### src/rtl/seg_pkg.sv
// rtl/seg_pkg.sv - shared constants and helpers for the seven-segment scan controller
package seg_pkg;

  localparam int SEG_W = 7;

  // Active-high segment patterns for hex digits 0..F, bit0 = segment a
  localparam logic [SEG_W-1:0] SEG_TABLE [16] = '{
    7'h3F, 7'h06, 7'h5B, 7'h4F, 7'h66, 7'h6D, 7'h7D, 7'h07,
    7'h7F, 7'h6F, 7'h77, 7'h7C, 7'h39, 7'h5E, 7'h79, 7'h71
  };

  // All segments dark, in active-high terms
  localparam logic [SEG_W-1:0] SEG_OFF = '0;

  // Convert an active-high segment vector to pin polarity
  function automatic logic [SEG_W-1:0] seg_pol(input logic [SEG_W-1:0] s, input logic active_low);
    return active_low ? ~s : s;
  endfunction

endpackage

### src/rtl/seg_scan_ctrl_hex_seg_decode.sv
// rtl/seg_scan_ctrl_hex_seg_decode.sv - hex nibble to active-high seven-segment decoder
module hex_seg_decode
  import seg_pkg::*;
(
  input  logic [3:0]       nibble,
  output logic [SEG_W-1:0] segs
);

  // Pure table lookup; polarity is applied later at the pin register
  assign segs = SEG_TABLE[nibble];

endmodule

### src/rtl/seg_scan_ctrl.sv
// rtl/seg_scan_ctrl.sv - multiplexed seven-segment scan controller with PWM, blink and blanking
module seg_scan_ctrl
  import seg_pkg::*;
#(
  parameter int DIGITS       = 4,
  parameter int PWM_BITS     = 3,
  parameter int BLINK_FRAMES = 64,
  parameter int ACTIVE_LOW   = 1
) (
  input  logic                  display_clk,
  input  logic                  reset,
  input  logic [4*DIGITS-1:0]   value,
  input  logic [DIGITS-1:0]     dp_in,
  input  logic                  load,
  input  logic [PWM_BITS-1:0]   brightness,
  input  logic [DIGITS-1:0]     blink_mask,
  input  logic                  blank_lz,
  output logic [SEG_W-1:0]      seg,
  output logic                  dp,
  output logic [DIGITS-1:0]     an,
  output logic                  frame_done
);

  localparam int DIG_W = (DIGITS > 1) ? $clog2(DIGITS) : 1;
  localparam int BLK_W = (BLINK_FRAMES > 1) ? $clog2(BLINK_FRAMES) : 1;
  localparam int SH_W  = 5 * DIGITS;

  localparam logic                pol_low     = (ACTIVE_LOW != 0);
  localparam logic [PWM_BITS-1:0] PWM_MAX     = '1;
  localparam logic [DIG_W-1:0]    DIG_LAST    = DIG_W'(DIGITS - 1);
  localparam logic [BLK_W-1:0]    BLK_LAST    = BLK_W'(BLINK_FRAMES - 1);
  localparam logic [DIGITS-1:0]   AN_OFF      = pol_low ? {DIGITS{1'b1}} : {DIGITS{1'b0}};
  localparam logic [SEG_W-1:0]    SEG_PIN_OFF = seg_pol(SEG_OFF, pol_low);
  localparam logic                DP_OFF      = pol_low;

  logic [PWM_BITS-1:0] pwm_cnt;
  logic [DIG_W-1:0]    dig_idx;
  logic [BLK_W-1:0]    blink_cnt;
  logic                blink_phase;
  logic [SH_W-1:0]     shadow;
  logic [SH_W-1:0]     active;

  logic                  pwm_wrap;
  logic                  frame_wrap;
  logic [4*DIGITS-1:0]   active_val;
  logic [DIGITS-1:0]     active_dp;
  logic [DIGITS-1:0]     lz_blank;
  logic                  zero_above;
  logic [3:0]            cur_nib;
  logic                  lit;
  logic [DIGITS-1:0]     an_onehot;
  logic [SEG_W-1:0]      dec_seg;

  assign pwm_wrap   = (pwm_cnt == PWM_MAX);
  assign frame_wrap = pwm_wrap && (dig_idx == DIG_LAST);
  assign active_val = active[SH_W-1:DIGITS];
  assign active_dp  = active[DIGITS-1:0];
  assign cur_nib    = active_val[{dig_idx, 2'b00} +: 4];

  // Leading-zero mask: a digit blanks when it and every more significant nibble is zero; digit 0 never blanks
  always_comb begin
    lz_blank   = '0;
    zero_above = 1'b1;
    for (int i = DIGITS - 1; i >= 1; i--) begin
      zero_above  = zero_above && (active_val[4*i +: 4] == 4'h0);
      lz_blank[i] = blank_lz && zero_above;
    end
  end

  // Lit decision for the digit currently addressed by the scan counters
  always_comb begin
    lit = (pwm_cnt <= brightness)
          && !(blink_mask[dig_idx] && blink_phase)
          && !lz_blank[dig_idx];
    an_onehot = lit ? (DIGITS'(1) << dig_idx) : '0;
  end

  hex_seg_decode u_decode (
    .nibble (cur_nib),
    .segs   (dec_seg)
  );

  // PWM sub-slot and digit scan counters
  always_ff @(posedge display_clk or posedge reset) begin
    if (reset) begin
      pwm_cnt <= '0;
      dig_idx <= '0;
    end else begin
      pwm_cnt <= pwm_cnt + 1'b1;
      if (pwm_wrap) begin
        dig_idx <= (dig_idx == DIG_LAST) ? '0 : dig_idx + 1'b1;
      end
    end
  end

  // Blink frame counter and phase, advanced once per full scan
  always_ff @(posedge display_clk or posedge reset) begin
    if (reset) begin
      blink_cnt   <= '0;
      blink_phase <= 1'b0;
    end else if (frame_wrap) begin
      if (blink_cnt == BLK_LAST) begin
        blink_cnt   <= '0;
        blink_phase <= ~blink_phase;
      end else begin
        blink_cnt <= blink_cnt + 1'b1;
      end
    end
  end

  // Shadow capture on load; active only follows shadow at frame boundaries so no frame is ever mixed
  always_ff @(posedge display_clk or posedge reset) begin
    if (reset) begin
      shadow     <= '0;
      active     <= '0;
      frame_done <= 1'b0;
    end else begin
      if (load) begin
        shadow <= {value, dp_in};
      end
      if (frame_wrap) begin
        active <= shadow;
      end
      frame_done <= frame_wrap;
    end
  end

  // Pin registers: everything dark when unlit to avoid ghosting, polarity applied here
  always_ff @(posedge display_clk or posedge reset) begin
    if (reset) begin
      seg <= SEG_PIN_OFF;
      dp  <= DP_OFF;
      an  <= AN_OFF;
    end else begin
      seg <= lit ? seg_pol(dec_seg, pol_low) : SEG_PIN_OFF;
      dp  <= (lit && active_dp[dig_idx]) ^ DP_OFF;
      an  <= an_onehot ^ AN_OFF;
    end
  end

endmodule

### config.mk
export PLATFORM = asap7
export DESIGN_NAME = seg_scan_ctrl
export DESIGN_NICKNAME = d
export VERILOG_FILES = /design/src/rtl/seg_pkg.sv /design/src/rtl/seg_scan_ctrl_hex_seg_decode.sv /design/src/rtl/seg_scan_ctrl.sv
export SDC_FILE = /design/constraint.sdc
export NUM_CORES = 1
export LEC_CHECK = 0
export BUFFER_PORTS_ARGS = -buffer_cell BUFx4_ASAP7_75t_R
export CAP_MARGIN = 20
export CELL_PAD_IN_SITES_DETAIL_PLACEMENT = 2
export CELL_PAD_IN_SITES_GLOBAL_PLACEMENT = 2
export CORE_MARGIN = 1
export CORE_UTILIZATION = 41
export CORNER = BC
export CTS_CLUSTER_DIAMETER = 30
export CTS_CLUSTER_SIZE = 8
export DETAILED_ROUTE_END_ITERATION = 16
export PLACE_DENSITY = 0.78
export SLEW_MARGIN = 10
export SYNTH_ARGS = -nofsm -noshare
export SYNTH_HDL_FRONTEND = slang
export SYNTH_SLANG_ARGS = --single-unit
export TNS_END_PERCENT = 10
### constraint.sdc
# times in ps, capacitances in fF
create_clock -name display_clk -period 240 [get_ports display_clk]
set_input_delay 24 -clock display_clk [delete_from_list [all_inputs] [get_ports display_clk]]
set_output_delay 24 -clock display_clk [all_outputs]
set_load 1 [all_outputs]
After elaboration in Yosys (flattened, before gate mapping)

Memory sizes are Yosys's and may differ from the RTL's.
Cells that the tools add are included.

Register bits after elaboration: 65
ROM bits: 112
Input port bits: 31
Memories kept: 1

$add $sub $neg: 3
Order comparisons: 3
Equal/unequal tests: 3
Shift operators: 2
Mux-type cells: 12
Bitwise gates (word level): 5
Reductions and logical operators: 16

Memory list:

| memory           | depth | width | read ports | clocked after Yosys merged registers in | wr ports | RTL line                           | text |
|---|---|---|---|---|---|---|---|
| (name not given) | 16    | 7     | 1          | 0                                       | 0        | seg_scan_ctrl_hex_seg_decode.sv:10 | `assign segs = SEG_TABLE[nibble];` |

Operators with widths:

| kind                | count |
|---|---|
| $mux 7              | 3 |
| $shiftx 16x5->4     | 1 |
| $logic_not 4->1     | 3 |
| $logic_and 1x1->1   | 10 |
| $not 7->7           | 1 |
| $add 6x1->6 const B | 1 |
| $bmux 1 s2          | 3 |
| $eq 6x6->1 const B  | 1 |
| $mux 6              | 1 |
| $ge 5x5->1 const B  | 1 |
| $not 4->5           | 1 |
| $mux 4              | 1 |
| $not 4->4           | 1 |
| $shl 1x2->4 const A | 1 |
| $add 3x1->3 const B | 1 |
| $eq 3x3->1 const B  | 1 |
| $le 3x3->1          | 1 |
| $lt 2x3->1 const B  | 1 |
| $mux 1              | 3 |
| $add 2x1->2 const B | 1 |
| $eq 2x2->1 const B  | 1 |
| $logic_not 1->1     | 2 |
| $mux 2              | 1 |
| $not 1->1           | 2 |
| $reduce_and 2->1    | 1 |

Logic depth before layout (Yosys ltp)

Gate-level depths: netlist (run 1).

Depth in word-level cells: 10
Gate-level depth with buffers: 8
Mapped depth without buffers: 5

Cells and area by module

Synthesis (run 1) repeated with hierarchy kept, for this count alone.

Cell total of the unflattened synthesis: 295
Area total of the unflattened synthesis: 47.020 um2

Modules (own cells, without submodules):

| module         | instances | cells an instance | area each (um2) | seq. area each (um2) |
|---|---|---|---|---|
| seg_scan_ctrl  | 1         | 261               | 43.405          | 24.640 |
| hex_seg_decode | 1         | 34                | 3.616           | 0.000 |

Least setup slack after synthesis (run 1)

Ideal clock, no wire load.

Path type: reg2reg
Start point: register pwm_cnt[0]
End point: register blink_phase
Library setup time: 14.7 ps
Data arrival time: 199.7 ps
Data required time: 225.3 ps
Path slack: 25.6 ps
Cell stages (with the launch flop): 6
Buffers on the path: 0
Period minus slack after synthesis: 214.4 ps
Path through: DFFASRHQNx1 -> OR5x1 -> OR4x1 -> OR2x2 -> OR3x1 -> XOR2x2

Longest elaborated chain between the ends: 3

RTL lines:

| what                       | RTL line             | text |
|---|---|---|
| start: declaration         | seg_scan_ctrl.sv:36  | `logic [PWM_BITS-1:0] pwm_cnt;` |
| start signal: assignment   | seg_scan_ctrl.sv:89  | `pwm_cnt <= pwm_cnt + 1'b1;` |
| $eq 3x3->1                 | seg_scan_ctrl.sv:54  | `assign pwm_wrap = (pwm_cnt == PWM_MAX);` |
| $logic_and 1x1->1          | seg_scan_ctrl.sv:55  | `assign frame_wrap = pwm_wrap && (dig_idx == DIG_LAST);` |
| $reduce_and 2->1 (no line) | --                   |  |
| end signal: assignment     | seg_scan_ctrl.sv:104 | `blink_phase <= ~blink_phase;` |
| end: declaration           | seg_scan_ctrl.sv:39  | `logic blink_phase;` |

Every way passes these cells.
A chain may end at the register's enable or synchronous reset.

Final worst setup path (run 1)

Start point: register dig_idx[1]
End point: register seg[6]

Longest elaborated chain between the ends: 7

RTL lines:

| what                                                              | RTL line                                                | text |
|---|---|---|
| start: declaration                                                | seg_scan_ctrl.sv:37                                     | `logic [DIG_W-1:0] dig_idx;` |
| start signal: assignment                                          | seg_scan_ctrl.sv:91                                     | `dig_idx <= (dig_idx == DIG_LAST) ? '0 : dig_idx + 1'b1;` |
| $shiftx 16x5->4 or $bmux 1 s2 (tied branches)                     | seg_scan_ctrl.sv:58, seg_scan_ctrl.sv:73                |  |
| $not 4->5 (implied by the code) or $mux 1 (tied branches)         | seg_scan_ctrl_hex_seg_decode.sv:10, seg_scan_ctrl.sv:73 |  |
| $mem_v2 16x7 or $logic_and 1x1->1 (tied branches)                 | --                                                      |  |
| $mux 7 (implied by the code) or $logic_not 1->1 (tied branches)   | seg_scan_ctrl_hex_seg_decode.sv:10, seg_scan_ctrl.sv:73 |  |
| $mux 7 (implied by the code) or $logic_and 1x1->1 (tied branches) | seg_scan_ctrl_hex_seg_decode.sv:10, seg_scan_ctrl.sv:73 |  |
| $not 7->7 or $logic_and 1x1->1 (tied branches)                    | seg_pkg.sv:17, seg_scan_ctrl.sv:74                      |  |
| $mux 7 *                                                          | seg_scan_ctrl.sv:135                                    | `seg <= lit ? seg_pol(dec_seg, pol_low) : SEG_PIN_OFF;` |
| end signal: assignment                                            | seg_scan_ctrl.sv:135                                    |  |
| end: declaration                                                  | seg_scan_ctrl.sv:18                                     | `output logic [SEG_W-1:0] seg,` |

Every way passes the cells marked *; elsewhere a longest branch is shown, timed or not. The select of a mux whose other input is x is not followed.

==> metrics.log, run 1 <==
[metrics] outcome: complete, no violations
[metrics] detailed-route DRC error count: 0
[metrics] antenna-violating nets left: 0
[metrics] slew at the pin with the worst max-slew slack: 99.2 ps
[metrics] list of most frequent post-synthesis cells: DFFASRHQNx1_ASAP7_75t_R (65), AND2x2_ASAP7_75t_R (32), NAND2x1_ASAP7_75t_R (30)
[metrics] CTS tree: done
[metrics] leading cell type by number of instances after synthesis: DFFASRHQNx1_ASAP7_75t_R
[metrics] maximum fanout along the worst path: 12
[metrics] filler cell count: 731
[metrics] top_reg_cell synth: DFFASRHQNx1_ASAP7_75t_R
[metrics] M3 GRT Util: 14.3%
[metrics] global-route wire length before repair: 1520 um
[metrics] largest area contributor in the netlist: DFFASRHQNx1_ASAP7_75t_R
[metrics] initial cell density of the core: between 40% and 50%
[metrics] core box area: 112 sq um
[metrics] Max clock buf depth: 2
[metrics] Max-cap violations: 0
[metrics] global placer's final weighted congestion: 0.542
[metrics] post_cts resized: 0
[metrics] cells along the critical path: INVx1, OA211x2, OR3x1, NAND3x1, AO221x1
[metrics] drt first-iter violations: between 70 and 80
[metrics] Synth Cell Area: 47.0 sq um
[metrics] Worst-Skew Late Latency: 46 ps
[metrics] data required time of the worst path: 271 ps
[metrics] 1st-pass router iterations: 3
[metrics] count of different cell masters after synthesis: 29
[metrics] maximum number of pins on one net before global-route repair: 42
[metrics] number of clock buffers inserted by TritonCTS: 9
[metrics] Detailed Place HPWL: 658 um
[metrics] leakage dissipation: 30.0 nW
[metrics] Die Width: 12.7 um
[metrics] post-layout minimum cycle time: 228 ps
[metrics] H-Tree Depth: 3
[metrics] sum of overflow across all layers after global routing: 0
[metrics] Top Ports: 44
[metrics] gate count after technology mapping: 289
[metrics] multi-input logic area: 20.1 sq um
[metrics] CP Data Arrival Time: 259 ps
[metrics] number of buffers inserted by port buffering: 43
[metrics] Die Y-Extent: ~13 um
[metrics] die area: around 160 sq um
[metrics] growth of design area from synthesis to finish: 26.9%
[metrics] count of hold-fix buffers inserted at cts: 20
[metrics] ratio of total power to cell area: 14,400 mW/mm^2
[metrics] vias after detailed routing: 3,021
[metrics] startpoint class of the critical path: flop
[metrics] top cells by area, synth: DFFASRHQNx1_ASAP7_75t_R (52%), AND2x2_ASAP7_75t_R (6.0%), NAND2x1_ASAP7_75t_R (5.6%)
[metrics] post-route worst setup slack: 12.4 ps
[metrics] Max VDD drop: roughly 4 mV
[metrics] type of the most critical hold path: in -> async
[metrics] combined global-route utilization of all metal layers: 7.23%
[metrics] Avg Inst Size Synth: 0.163 sq um
[metrics] fraction of registers with async set/reset: 100%
[metrics] vias per inst: 5.97
[metrics] post-detailed-routing wire length: 895 um
[metrics] ant diodes: 0
[metrics] WL/cell: 1.77 um
[metrics] number of warnings printed during yosys synthesis: 1
[metrics] via count of the first global-routing pass: 3,141
[metrics] Rows: 39
[metrics] register bit total from synthesis: 65
[metrics] M2 usage: 16.4%
[metrics] highest cell delay on the worst timing path: between 50 and 60 ps
[metrics] clock transition time at the flip-flop clock pins of the worst setup and hold paths: about 15 ps
[metrics] most utilized layer in the global route result: M2
[metrics] post-synth top area share: 52.4%
[metrics] worst reg-to-reg setup slack: 12 ps
[metrics] area of all sequential standard cells: 24.6 sq um
[metrics] GR Util M4: 2.47%
[metrics] setup bufs post-CTS: 0
[metrics] max frequency: 4.39 GHz
[metrics] cell at the root of the clock tree: BUFx4_ASAP7_75t_R
[metrics] PnR Total Power: between 0.8 and 0.9 mW
[metrics] number of max-slew violations in the final report: 0
[metrics] FF-to-FF End: seg[6]$_DFF_PP1_
[metrics] cells on worst reg2reg path: 5
[metrics] share of final-layout standard cells stronger than drive strength 1: 41.8%
[metrics] final clock period utilization by the worst path: a little over nine tenths
[metrics] worst setup timing slack at the placement stage: ~18 ps
[metrics] worst-case clock skew: 2.95 ps
[metrics] source of the worst register-to-register timing path: dig_idx[1]$_DFFE_PP0P_
[metrics] setup-violating endpoint count in the final report: 0
[metrics] hold violation count in the final report: 0
[metrics] nets: 454
[metrics] unrepaired setup endpoints after global routing: no
[metrics] final core utilization: 53.2%
[metrics] number of clock sinks: 65
[metrics] Slew Limit Headroom: 69.0%
[metrics] post-synthesis sequential area ratio: between 50% and 60%
[metrics] CP Class: reg -> reg
[metrics] crit path max-delay cell type: DFFASRHQNx1_ASAP7_75t_R
[metrics] total negative slack for setup checks: 0 ps
[metrics] sort of element at the end of the critical path: flop
## sequential cells by signal (all words and copies together) (netlist names)
register,cells
active,20
shadow,20
seg,7
blink_cnt,6
an,4
pwm_cnt,3
dig_idx,2
blink_phase,1
dp,1
frame_done,1
## layout by cell type (no fill, tap or decap), types with 5 or more instances in the layout
| master | Yosys | final |
|---|---|---|
| OA21x2_ASAP7_75t_R | 22 | 22 |
| TIEHIx1_ASAP7_75t_R | 1 | 65 |
| NAND2x1_ASAP7_75t_R | 30 | 30 |
| INVx1_ASAP7_75t_R | 26 | 25 |
| AO221x1_ASAP7_75t_R | 5 | 5 |
| AND2x2_ASAP7_75t_R | 32 | 32 |
| AOI21x1_ASAP7_75t_R | 19 | 19 |
| OAI21x1_ASAP7_75t_R | 5 | 5 |
| BUFx2_ASAP7_75t_R | 14 | 23 |
| AO211x2_ASAP7_75t_R | 6 | 6 |
| OR2x2_ASAP7_75t_R | 6 | 6 |
| BUFx3_ASAP7_75t_R | 1 | 10 |
| BUFx4_ASAP7_75t_R | 0 | 52 |
| AOI211x1_ASAP7_75t_R | 5 | 5 |
| OR3x1_ASAP7_75t_R | 9 | 9 |
| DFFASRHQNx1_ASAP7_75t_R | 65 | 65 |
| XOR2x2_ASAP7_75t_R | 6 | 6 |
| OA211x2_ASAP7_75t_R | 8 | 8 |
## metal layers
metal	vias to the layer above	share of wire (%)	routed length, um
M7	-	0	0
M6	0	0	0
M5	0	2.7	24
M4	25	5.7	51
M3	107	49	443
M2	1710	42	376
M1	1179	-	-
## cells by family (layout without fill, tap and decap cells)
kind of cell,after synthesis,in the layout,synth area share (%)
compound gates,76,76,20.5
simple gates,93,93,17.9
fa+ha+maj,3,3,0.838
xor+xnor,10,10,3.41
other cells,1,65,0.0931
buf+inv,41,116,4.78
flops,65,65,52.4
## metrics by stage
step | std cells | hold slack [ps] | instance area, sq um
6_report | 506 | 4.18 | 59.6
5_1_grt | 506 | 4.32 | 59.6
4_1_cts | 506 | 3.25 | 59.6
3_5_place_dp | 470 | 39.7 | 56.4
3_3_place_gp | 470 | 39.1 | 56.4
2_1_floorplan | 353 | 28.4 | 49.8
## critical path: cells and delay by family (launching register included)
kind,cells,cell delay (ps)
AOI/OAI and AO/OA,2,65
DFF,1,58
and+or+nand+nor,2,56
buffers and inverters,1,31
## power breakdown
part           internal, mW  switching, mW
Clock                 0.173          0.142
Combinational        0.0902         0.0714
Sequential            0.356         0.0236
Total                 0.619          0.237
## final cells by class
class	instances	area share [%]
clock buffers	15	2.88
clock inverters	1	0.147
inverters	26	1.93
multi-input cells	182	33.6
flip-flops and latches	65	41.3
well taps	78	3.81
tie cells	65	4.77
repair buffers	74	11.5
## worst max-delay path by stage
stage / to / slack [ps] / startpoint / cells after the start
2_1_floorplan: blink_phase$_DFFE_PP0P_ / 26 / pwm_cnt[0]$_DFF_PP0_ / 5
3_3_place_gp: seg[1]$_DFF_PP1_ / 27 / dig_idx[1]$_DFFE_PP0P_ / 5
3_5_place_dp: seg[4]$_DFF_PP1_ / 18 / dig_idx[1]$_DFFE_PP0P_ / 5
4_1_cts: seg[6]$_DFF_PP1_ / 13 / dig_idx[1]$_DFFE_PP0P_ / 5
5_1_grt: seg[6]$_DFF_PP1_ / 2 / dig_idx[1]$_DFFE_PP0P_ / 5
6_report: seg[6]$_DFF_PP1_ / 12 / dig_idx[1]$_DFFE_PP0P_ / 5
Power figures use the tool's default switching activity.
==> run 2: changes to the inputs <==
--- a/config.mk
+++ b/config.mk
@@ -9,15 +9,16 @@
 export CAP_MARGIN = 20
 export CELL_PAD_IN_SITES_DETAIL_PLACEMENT = 2
 export CELL_PAD_IN_SITES_GLOBAL_PLACEMENT = 2
-export CORE_MARGIN = 1
 export CORE_UTILIZATION = 41
 export CORNER = BC
 export CTS_CLUSTER_DIAMETER = 30
 export CTS_CLUSTER_SIZE = 8
 export DETAILED_ROUTE_END_ITERATION = 16
-export PLACE_DENSITY = 0.78
+export PLACE_DENSITY = 0.79
 export SLEW_MARGIN = 10
 export SYNTH_ARGS = -nofsm -noshare
 export SYNTH_HDL_FRONTEND = slang
+export SYNTH_HIERARCHICAL = 1
+export SYNTH_MINIMUM_KEEP_SIZE = 0
 export SYNTH_SLANG_ARGS = --single-unit
 export TNS_END_PERCENT = 10
==> metrics.log, run 2 <==
[metrics] outcome: complete, no violations
[metrics] global placer's final weighted congestion: 0.511 (-5.7%)
[metrics] cells along the critical path: BUFx6f, NAND2x1, OA211x2, AO21x1, OR2x6, OA211x2, AO221x2, NAND3x1
[metrics] post-synth top area share: 52.4% (about the same)
[metrics] global-route wire length before repair: 1540 um (+1.1%)
[metrics] PnR Total Power: 0.919 mW (+7.2%)
[metrics] CP Data Arrival Time: 265 ps (+6 ps)
[metrics] hold violation count in the final report: 0 (unchanged)
[metrics] maximum number of pins on one net before global-route repair: 41 (-2.4%)
[metrics] Regs by FF count: active (20), shadow (20), seg (7)
[metrics] sort of element at the end of the critical path: flop
[metrics] post-synthesis sequential area ratio: 52.4% (about the same)
[metrics] WL/cell: 1.74 um (-1.9%)
[metrics] Top Ports: 44 (unchanged)
[metrics] Synth Cell Area: 47.0 sq um (about the same)
[metrics] switching pwr: 0.253 mW (+6.5%)
[metrics] worst reg-to-reg setup slack: 6 ps (-6 ps)
[metrics] type of the most critical hold path: in -> async
[metrics] post_cts resized: 0 (unchanged)
[metrics] growth of design area from synthesis to finish: 27.8%
[metrics] Worst-Skew Late Latency: 47 ps (about the same)
[metrics] Max VDD drop: 4.87 mV (+19%)
[metrics] count of hold-fix buffers inserted at cts: 20 (unchanged)
[metrics] post-detailed-routing wire length: 892 um (-0.34%)
[metrics] unrepaired setup endpoints after global routing: no
[metrics] count of different cell masters after synthesis: 30 (+3.4%)
[metrics] vias after detailed routing: 3,028 (+0.23%)
[metrics] detailed-route DRC error count: 0 (unchanged)
[metrics] register bit total from synthesis: 65 (unchanged)
[metrics] drt first-iter violations: 57 (-23%)
[metrics] clock power share: 40.2% (+3.4 points)
[metrics] design internal power: 0.666 mW (+7.5%)
[metrics] worst-case clock skew: 2.92 ps (-0.0360 ps)
[metrics] switching portion of total power: 27.5% (-0.20 points)
[metrics] top_reg_cell synth: DFFASRHQNx1_ASAP7_75t_R
[metrics] setup bufs post-CTS: 0 (unchanged)
[metrics] max frequency: 4.28 GHz (-2.7%)
[metrics] initial cell density of the core: 42.0% (about the same)
[metrics] core box area: 112 sq um (unchanged)
[metrics] Die Width: 12.7 um (about the same)
[metrics] number of clock sinks: 65 (unchanged)
[metrics] top library cells by usage in the layout, fill and taps aside: DFFASRHQNx1_ASAP7_75t_R (65), TIEHIx1_ASAP7_75t_R (65), BUFx4_ASAP7_75t_R (52)
[metrics] leading cell type by number of instances after synthesis: DFFASRHQNx1_ASAP7_75t_R
[metrics] 1st-pass router iterations: 3 (unchanged)
[metrics] gate count after technology mapping: 295 (+2.1%)
[metrics] data required time of the worst path: 271 ps (about the same)
[metrics] Die Y-Extent: 12.7 um (about the same)
[metrics] highest cell delay on the worst timing path: 51 ps (-8 ps)
[metrics] share of final-layout standard cells stronger than drive strength 1: 41.3% (-0.54 points)
[metrics] crit-path most repeated cell: OA211x2_ASAP7_75t_R
[metrics] total negative slack for setup checks: 0 ps (unchanged)
[metrics] cells on worst reg2reg path: 8 (+3)
[metrics] Max clock buf depth: 2 (unchanged)
[metrics] fraction of power consumed by combinational cells: 18.4% (-0.5 points)
[metrics] number of buffers inserted by port buffering: 43 (unchanged)
[metrics] Detailed Place HPWL: 650 um (-1.2%)
[metrics] CTS tree: done
[metrics] relative contribution of sequential cells to total power: 41.4% (-3.0 points)
[metrics] slew at the pin with the worst max-slew slack: 131 ps (+31.6 ps)
[metrics] top cells by area, synth: DFFASRHQNx1_ASAP7_75t_R (52%), NAND2x1_ASAP7_75t_R (6.1%), AOI21x1_ASAP7_75t_R (6.0%)
[metrics] startpoint class of the critical path: flop
[metrics] final clock period utilization by the worst path: 97.5% (+2.6 points)
[metrics] post-route worst setup slack: 6.11 ps (-6.25 ps)
[metrics] CP Class: reg -> reg
[metrics] vias per inst: 5.89 (-1.3%)
[metrics] list of most frequent post-synthesis cells: DFFASRHQNx1_ASAP7_75t_R (65), NAND2x1_ASAP7_75t_R (33), INVx1_ASAP7_75t_R (28)
[metrics] number of warnings printed during yosys synthesis: 33 (+32)
[metrics] sum of overflow across all layers after global routing: 0 (unchanged)
[metrics] Rows: 39 (unchanged)
[metrics] filler cell count: 760 (+4.0%)
[metrics] post-layout minimum cycle time: 234 ps (+6.25 ps)
[metrics] fraction of registers with async set/reset: 100% (unchanged)
[metrics] combined global-route utilization of all metal layers: 7.25% (+0.020 points)
[metrics] number of max-slew violations in the final report: 0 (unchanged)
[metrics] maximum fanout along the worst path: 13 (+1)
[metrics] leakage dissipation: 31.1 nW (+3.6%)
[metrics] clock transition time at the flip-flop clock pins of the worst setup and hold paths: 17 ps (+2 ps)
[metrics] worst setup timing slack at the placement stage: 7.76 ps (-10.6 ps)
[metrics] ratio of total power to cell area: 15,300 mW/mm^2 (+6.5%)
[metrics] FF-to-FF End: seg[3]$_DFF_PP1_
[metrics] H-Tree Depth: 3 (unchanged)
[metrics] crit path max-delay cell type: DFFASRHQNx1_ASAP7_75t_R
[metrics] largest area contributor in the netlist: DFFASRHQNx1_ASAP7_75t_R
[metrics] ant diodes: 0 (unchanged)
[metrics] number of clock buffers inserted by TritonCTS: 9 (unchanged)
[metrics] via count of the first global-routing pass: 3,108 (-1.1%)
[metrics] Max-cap violations: 0 (unchanged)
[metrics] source of the worst register-to-register timing path: dig_idx[0]$_DFFE_PP0P_
[metrics] Avg Inst Size Synth: 0.159 sq um (-2.0%)
[metrics] cell at the root of the clock tree: BUFx4_ASAP7_75t_R
[metrics] setup-violating endpoint count in the final report: 0 (unchanged)
[metrics] nets: 462 (+1.8%)
[metrics] Slew Limit Headroom: 59.1% (-9.9 points)
[metrics] antenna-violating nets left: 0 (unchanged)
[metrics] die area: 162 sq um (about the same)
## run 2: cell families (layout without fill, tap and decap cells)
| family | Yosys count | count (layout) | share of synthesized area (%) |
|---|---|---|---|
| AND/OR/NAND/NOR | 100 | 100 | 20.5 |
| AO/OA/AOI/OAI | 74 | 74 | 17.8 |
| flip-flops | 65 | 65 | 52.4 |
| buffers and inverters | 45 | 122 | 5.80 |
| XOR/XNOR | 9 | 9 | 3.07 |
| adder cells (fa/ha/maj) | 1 | 1 | 0.279 |
| other | 1 | 65 | 0.0930 |
## run 2: metrics by stage
| stage | instances | util [%] | area, sq um | hold slack [ps] |
|---|---|---|---|---|
| 6_report | 514 | 53.6 | 60.1 | 4.30 |
| 5_1_grt | 514 | 53.6 | 60.1 | 4.20 |
| 4_1_cts | 514 | 53.6 | 60.1 | 5.96 |
| 3_5_place_dp | 478 | 50.4 | 56.5 | 39.8 |
| 3_3_place_gp | 478 | 50.4 | 56.5 | 39.0 |
| 2_1_floorplan | 359 | - | 50.0 | 28.4 |
## run 2: critical path, delay by kind of cell, from the launching register on
| family | cells | cell delay, ps |
|---|---|---|
| compound gates | 4 | 103 |
| buf+inv | 1 | 21 |
| flops | 1 | 51 |
| simple gates | 3 | 42 |
## run 2: power by group through the flow
stage / sequential [mW] / combinational, mW / clock (mW)
5_1_grt: 0.382 / 0.179 / 0.387
2_1_floorplan: 0.386 / 0.123 / 0
4_1_cts: 0.381 / 0.170 / 0.373
6_report: 0.380 / 0.169 / 0.369
3_3_place_gp: 0.388 / 0.160 / 0
3_5_place_dp: 0.389 / 0.163 / 0
## run 2: area by class of cell
| type | instances | area, sq um | area share, % |
|---|---|---|---|
| Tie cell | 65 | 2.84 | 4.73 |
| Timing Repair Buffer | 78 | 7.33 | 12.2 |
| Sequential cell | 65 | 24.6 | 41.0 |
| Inverter | 28 | 1.24 | 2.06 |
| Clock buffer | 14 | 1.97 | 3.28 |
| Tap cell | 78 | 2.27 | 3.79 |
| Multi-Input combinational cell | 184 | 19.6 | 32.6 |
| Clock inverter | 2 | 0.175 | 0.291 |
## run 2: metal layers
layer / vias to the layer above / global-route usage (%) / wire length [um]
M7: - / 0 / 0
M6: 0 / 0 / 0
M1: 1183 / - / -
M5: 0 / 2.67 / 23
M3: 95 / 14.3 / 447
M2: 1727 / 16.3 / 368
M4: 23 / 2.49 / 53
## run 2: how the worst max path moves through the flow
stage	start	end	slack (ps)
detailed placement	dig_idx[0]$_DFFE_PP0P_	seg[3]$_DFF_PP1_	8
global route	dig_idx[0]$_DFFE_PP0P_	seg[0]$_DFF_PP1_	0.6
CTS	dig_idx[0]$_DFFE_PP0P_	seg[0]$_DFF_PP1_	6
floorplan	dig_idx[1]$_DFFE_PP0P_	seg[3]$_DFF_PP1_	0.5
finish	dig_idx[0]$_DFFE_PP0P_	seg[3]$_DFF_PP1_	6
global placement	dig_idx[0]$_DFFE_PP0P_	seg[3]$_DFF_PP1_	15
==> run 3: changes to the inputs <==
--- a/config.mk
+++ b/config.mk
@@ -7,14 +7,15 @@
 export LEC_CHECK = 0
 export BUFFER_PORTS_ARGS = -buffer_cell BUFx4_ASAP7_75t_R
 export CAP_MARGIN = 20
-export CELL_PAD_IN_SITES_DETAIL_PLACEMENT = 2
-export CELL_PAD_IN_SITES_GLOBAL_PLACEMENT = 2
-export CORE_UTILIZATION = 41
+export CELL_PAD_IN_SITES_DETAIL_PLACEMENT = 1
+export CELL_PAD_IN_SITES_GLOBAL_PLACEMENT = 1
+export CORE_UTILIZATION = 45
 export CORNER = BC
 export CTS_CLUSTER_DIAMETER = 30
 export CTS_CLUSTER_SIZE = 8
 export DETAILED_ROUTE_END_ITERATION = 16
-export PLACE_DENSITY = 0.79
+export PLACE_DENSITY = 0.74
+export SETUP_SLACK_MARGIN = 5.0
 export SLEW_MARGIN = 10
 export SYNTH_ARGS = -nofsm -noshare
 export SYNTH_HDL_FRONTEND = slang
==> metrics.log, run 3 (synthesis results as in run 2) <==
[metrics] family of cells with the greatest summed delay on the critical path: compound AO/OA/AOI/OAI gates
[metrics] Max VDD drop: 3.53 mV (-27%)
[metrics] detailed-routed wire length on M4: 66 um (+25%)
[metrics] combined global-route utilization of all metal layers: 7.19% (-0.068 points)
[metrics] leakage dissipation: 30.3 nW (-2.6%)
[metrics] cells along the critical path: BUFx6f, NAND2x1, OA211x2, AO21x1, BUFx6f, OR4x2, OA211x2, NAND3x1
[metrics] WL/cell: 1.56 um (-10%)
[metrics] cell at the root of the clock tree: BUFx2_ASAP7_75t_R
[metrics] Die Width: 12.2 um (-3.8%)
[metrics] Rows: 37 (-5.1%)
[metrics] final clock period utilization by the worst path: 95.8% (-1.7 points)
[metrics] sort of element at the end of the critical path: flop
[metrics] H-Tree Depth: 3 (unchanged)
[metrics] number of clock buffers inserted by TritonCTS: 9 (unchanged)
[metrics] ant diodes: 0 (unchanged)
[metrics] CP Class: reg -> reg
[metrics] top library cells by usage in the layout, fill and taps aside: DFFASRHQNx1_ASAP7_75t_R (65), TIEHIx1_ASAP7_75t_R (65), BUFx4_ASAP7_75t_R (43)
[metrics] 1st-pass router iterations: 4 (+1)
[metrics] area of all sequential standard cells: 24.6 sq um (unchanged)
[metrics] post-place instance area: 56.3 sq um (-0.34%)
[metrics] post-detailed-routing wire length: 792 um (-11%)
[metrics] crit path buf inv count: 2 (+1)
[metrics] CP Data Arrival Time: 260 ps (-6 ps)
[metrics] data required time of the worst path: 270 ps (-2 ps)
[metrics] maximum fanout along the worst path: 13 (unchanged)
[metrics] Max-cap violations: 0 (unchanged)
[metrics] outcome: complete, no violations
[metrics] nets: 461 (-0.22%)
[metrics] Regs by FF count: active (20), shadow (20), seg (7)
[metrics] number of clock sinks: 65 (unchanged)
[metrics] Worst-Skew Late Latency: 45 ps (about the same)
[metrics] type of the most critical hold path: in -> reg
[metrics] via count of the first global-routing pass: 3,019 (-2.9%)
[metrics] drt first-iter violations: 52 (-8.8%)
[metrics] initial cell density of the core: 46.4% (+4.4 points)
[metrics] global-route wire length before repair: 1400 um (-9.1%)
[metrics] highest cell delay on the worst timing path: 51 ps (about the same)
[metrics] number of max-slew violations in the final report: 0 (unchanged)
[metrics] number of buffers inserted by port buffering: 43 (unchanged)
[metrics] total negative slack for setup checks: 0 ps (unchanged)
[metrics] ratio of total power to cell area: 13,400 mW/mm^2 (-12%)
[metrics] growth of design area from synthesis to finish: 25.7%
[metrics] clock transition time at the flip-flop clock pins of the worst setup and hold paths: 23 ps (+6 ps)
[metrics] die area: 149 sq um (-7.5%)
[metrics] vias after detailed routing: 2,971 (-1.9%)
[metrics] Die Y-Extent: 12.2 um (-3.8%)
[metrics] M2 wire length: 315 um (-14%)
[metrics] slew at the pin with the worst max-slew slack: 128 ps (-2.36 ps)
[metrics] multi-input logic area: 19.6 sq um (unchanged)
[metrics] share of final-layout standard cells stronger than drive strength 1: 41.1% (-0.18 points)
[metrics] vias per inst: 5.86 (-0.53%)
[metrics] startpoint class of the critical path: flop
[metrics] maximum number of pins on one net before global-route repair: 41 (unchanged)
[metrics] filler cell count: 731 (-3.8%)
[metrics] core box area: 101 sq um (-9.5%)
[metrics] Top Ports: 44 (unchanged)
[metrics] setup-violating endpoint count in the final report: 0 (unchanged)
[metrics] unrepaired setup endpoints after global routing: no
[metrics] crit path max-delay cell type: DFFASRHQNx1_ASAP7_75t_R
[metrics] Detailed Place HPWL: 584 um (-10%)
[metrics] max frequency: 4.35 GHz (+1.7%)
[metrics] worst-case clock skew: 3.57 ps (+0.648 ps)
[metrics] CTS tree: done
[metrics] antenna-violating nets left: 0 (unchanged)
[metrics] post-layout minimum cycle time: 230 ps (-4.02 ps)
[metrics] Slew Limit Headroom: 59.9% (+0.74 points)
[metrics] hold violation count in the final report: 0 (unchanged)
[metrics] detailed-route DRC error count: 0 (unchanged)
[metrics] Max clock buf depth: 2 (unchanged)
[metrics] total length of routed M3 wires: 388 um (-13%)
[metrics] sum of overflow across all layers after global routing: 0 (unchanged)
[metrics] Finished Cell Area: 59.1 sq um (-1.6%)
[metrics] global placer's final weighted congestion: 0.517 (+1.2%)
## run 3: changes by cell type in the layout (fill, tap and decap cells not counted), sizes merged
cell	previous run	this run
BUF	92	89
## run 3: routing by layer
| metal | up-vias | track usage [%] | part of all wire [%] |
|---|---|---|---|
| M5 | 0 | 2.54 | 2.8 |
| M2 | 1669 | 15.8 | 40 |
| M3 | 103 | 14.0 | 49 |
| M4 | 20 | 3.07 | 8.3 |
| M7 | - | 0 | 0 |
| M6 | 0 | 0 | 0 |
| M1 | 1179 | - | - |
## run 3: area by class of cell
type,count,share of cell area [%]
sequential,65,41.7
inverter,28,2.12
clock buffer,12,1.92
clock inverter,2,0.271
timing repair buffer,77,12.4
tie,65,4.81
tap,74,3.65
multi-input combinational,184,33.2
## run 3: what timing repair did
| item | CTS | global route |
|---|---|---|
| hold buffers | 20 | 0 |
| gates resized for setup | 0 | 2 |
| endpoints found under the hold margin | 20 | 0 |
| setup buffers | 0 | 0 |
| endpoints found under the setup margin | 0 | 3 |
## run 3: power breakdown
group	internal, mW	switching, mW
Clock	0.106	0.140
Sequential	0.355	0.0225
Combinational	0.0935	0.0747
## run 3: worst paths after layout
check                                    endpoint  slack [ps]              startpoint  cells after the start
setup / recovery                 seg[6]$_DFF_PP1_          10  dig_idx[0]$_DFFE_PP0P_                      8
hold / removal              shadow[3]$_DFFE_PP0P_           7                dp_in[3]                      3
setup reg to reg                 seg[6]$_DFF_PP1_          10  dig_idx[0]$_DFFE_PP0P_                      8
hold reg to reg            active[14]$_DFFE_PP0P_          36  shadow[14]$_DFFE_PP0P_                      1
max in group asynchronous  shadow[10]$_DFFE_PP0P_         158                   reset                      3
min in group asynchronous    pwm_cnt[1]$_DFF_PP0_          10                   reset                      2
## run 3: worst register-to-register path, delay by kind of cell, from the launching register on
kind / cells / stage delay [ps]
AOI/OAI and AO/OA: 3 / 77
DFF: 1 / 51
and+or+nand+nor: 3 / 47
buffers and inverters: 2 / 40
## run 3: through the flow
step	setup slack (ps)	hold slack (ps)	util, %	total power [mW]	std cells
2_1_floorplan	0.972	28.4	-	0.509	359
3_3_place_gp	14.3	39.1	55.5	0.547	473
3_5_place_dp	11.8	39.5	55.5	0.550	473
4_1_cts	7.99	4.99	58.2	0.799	507
5_1_grt	7.02	2.88	58.3	0.823	507
6_report	10.1	6.83	58.3	0.792	507
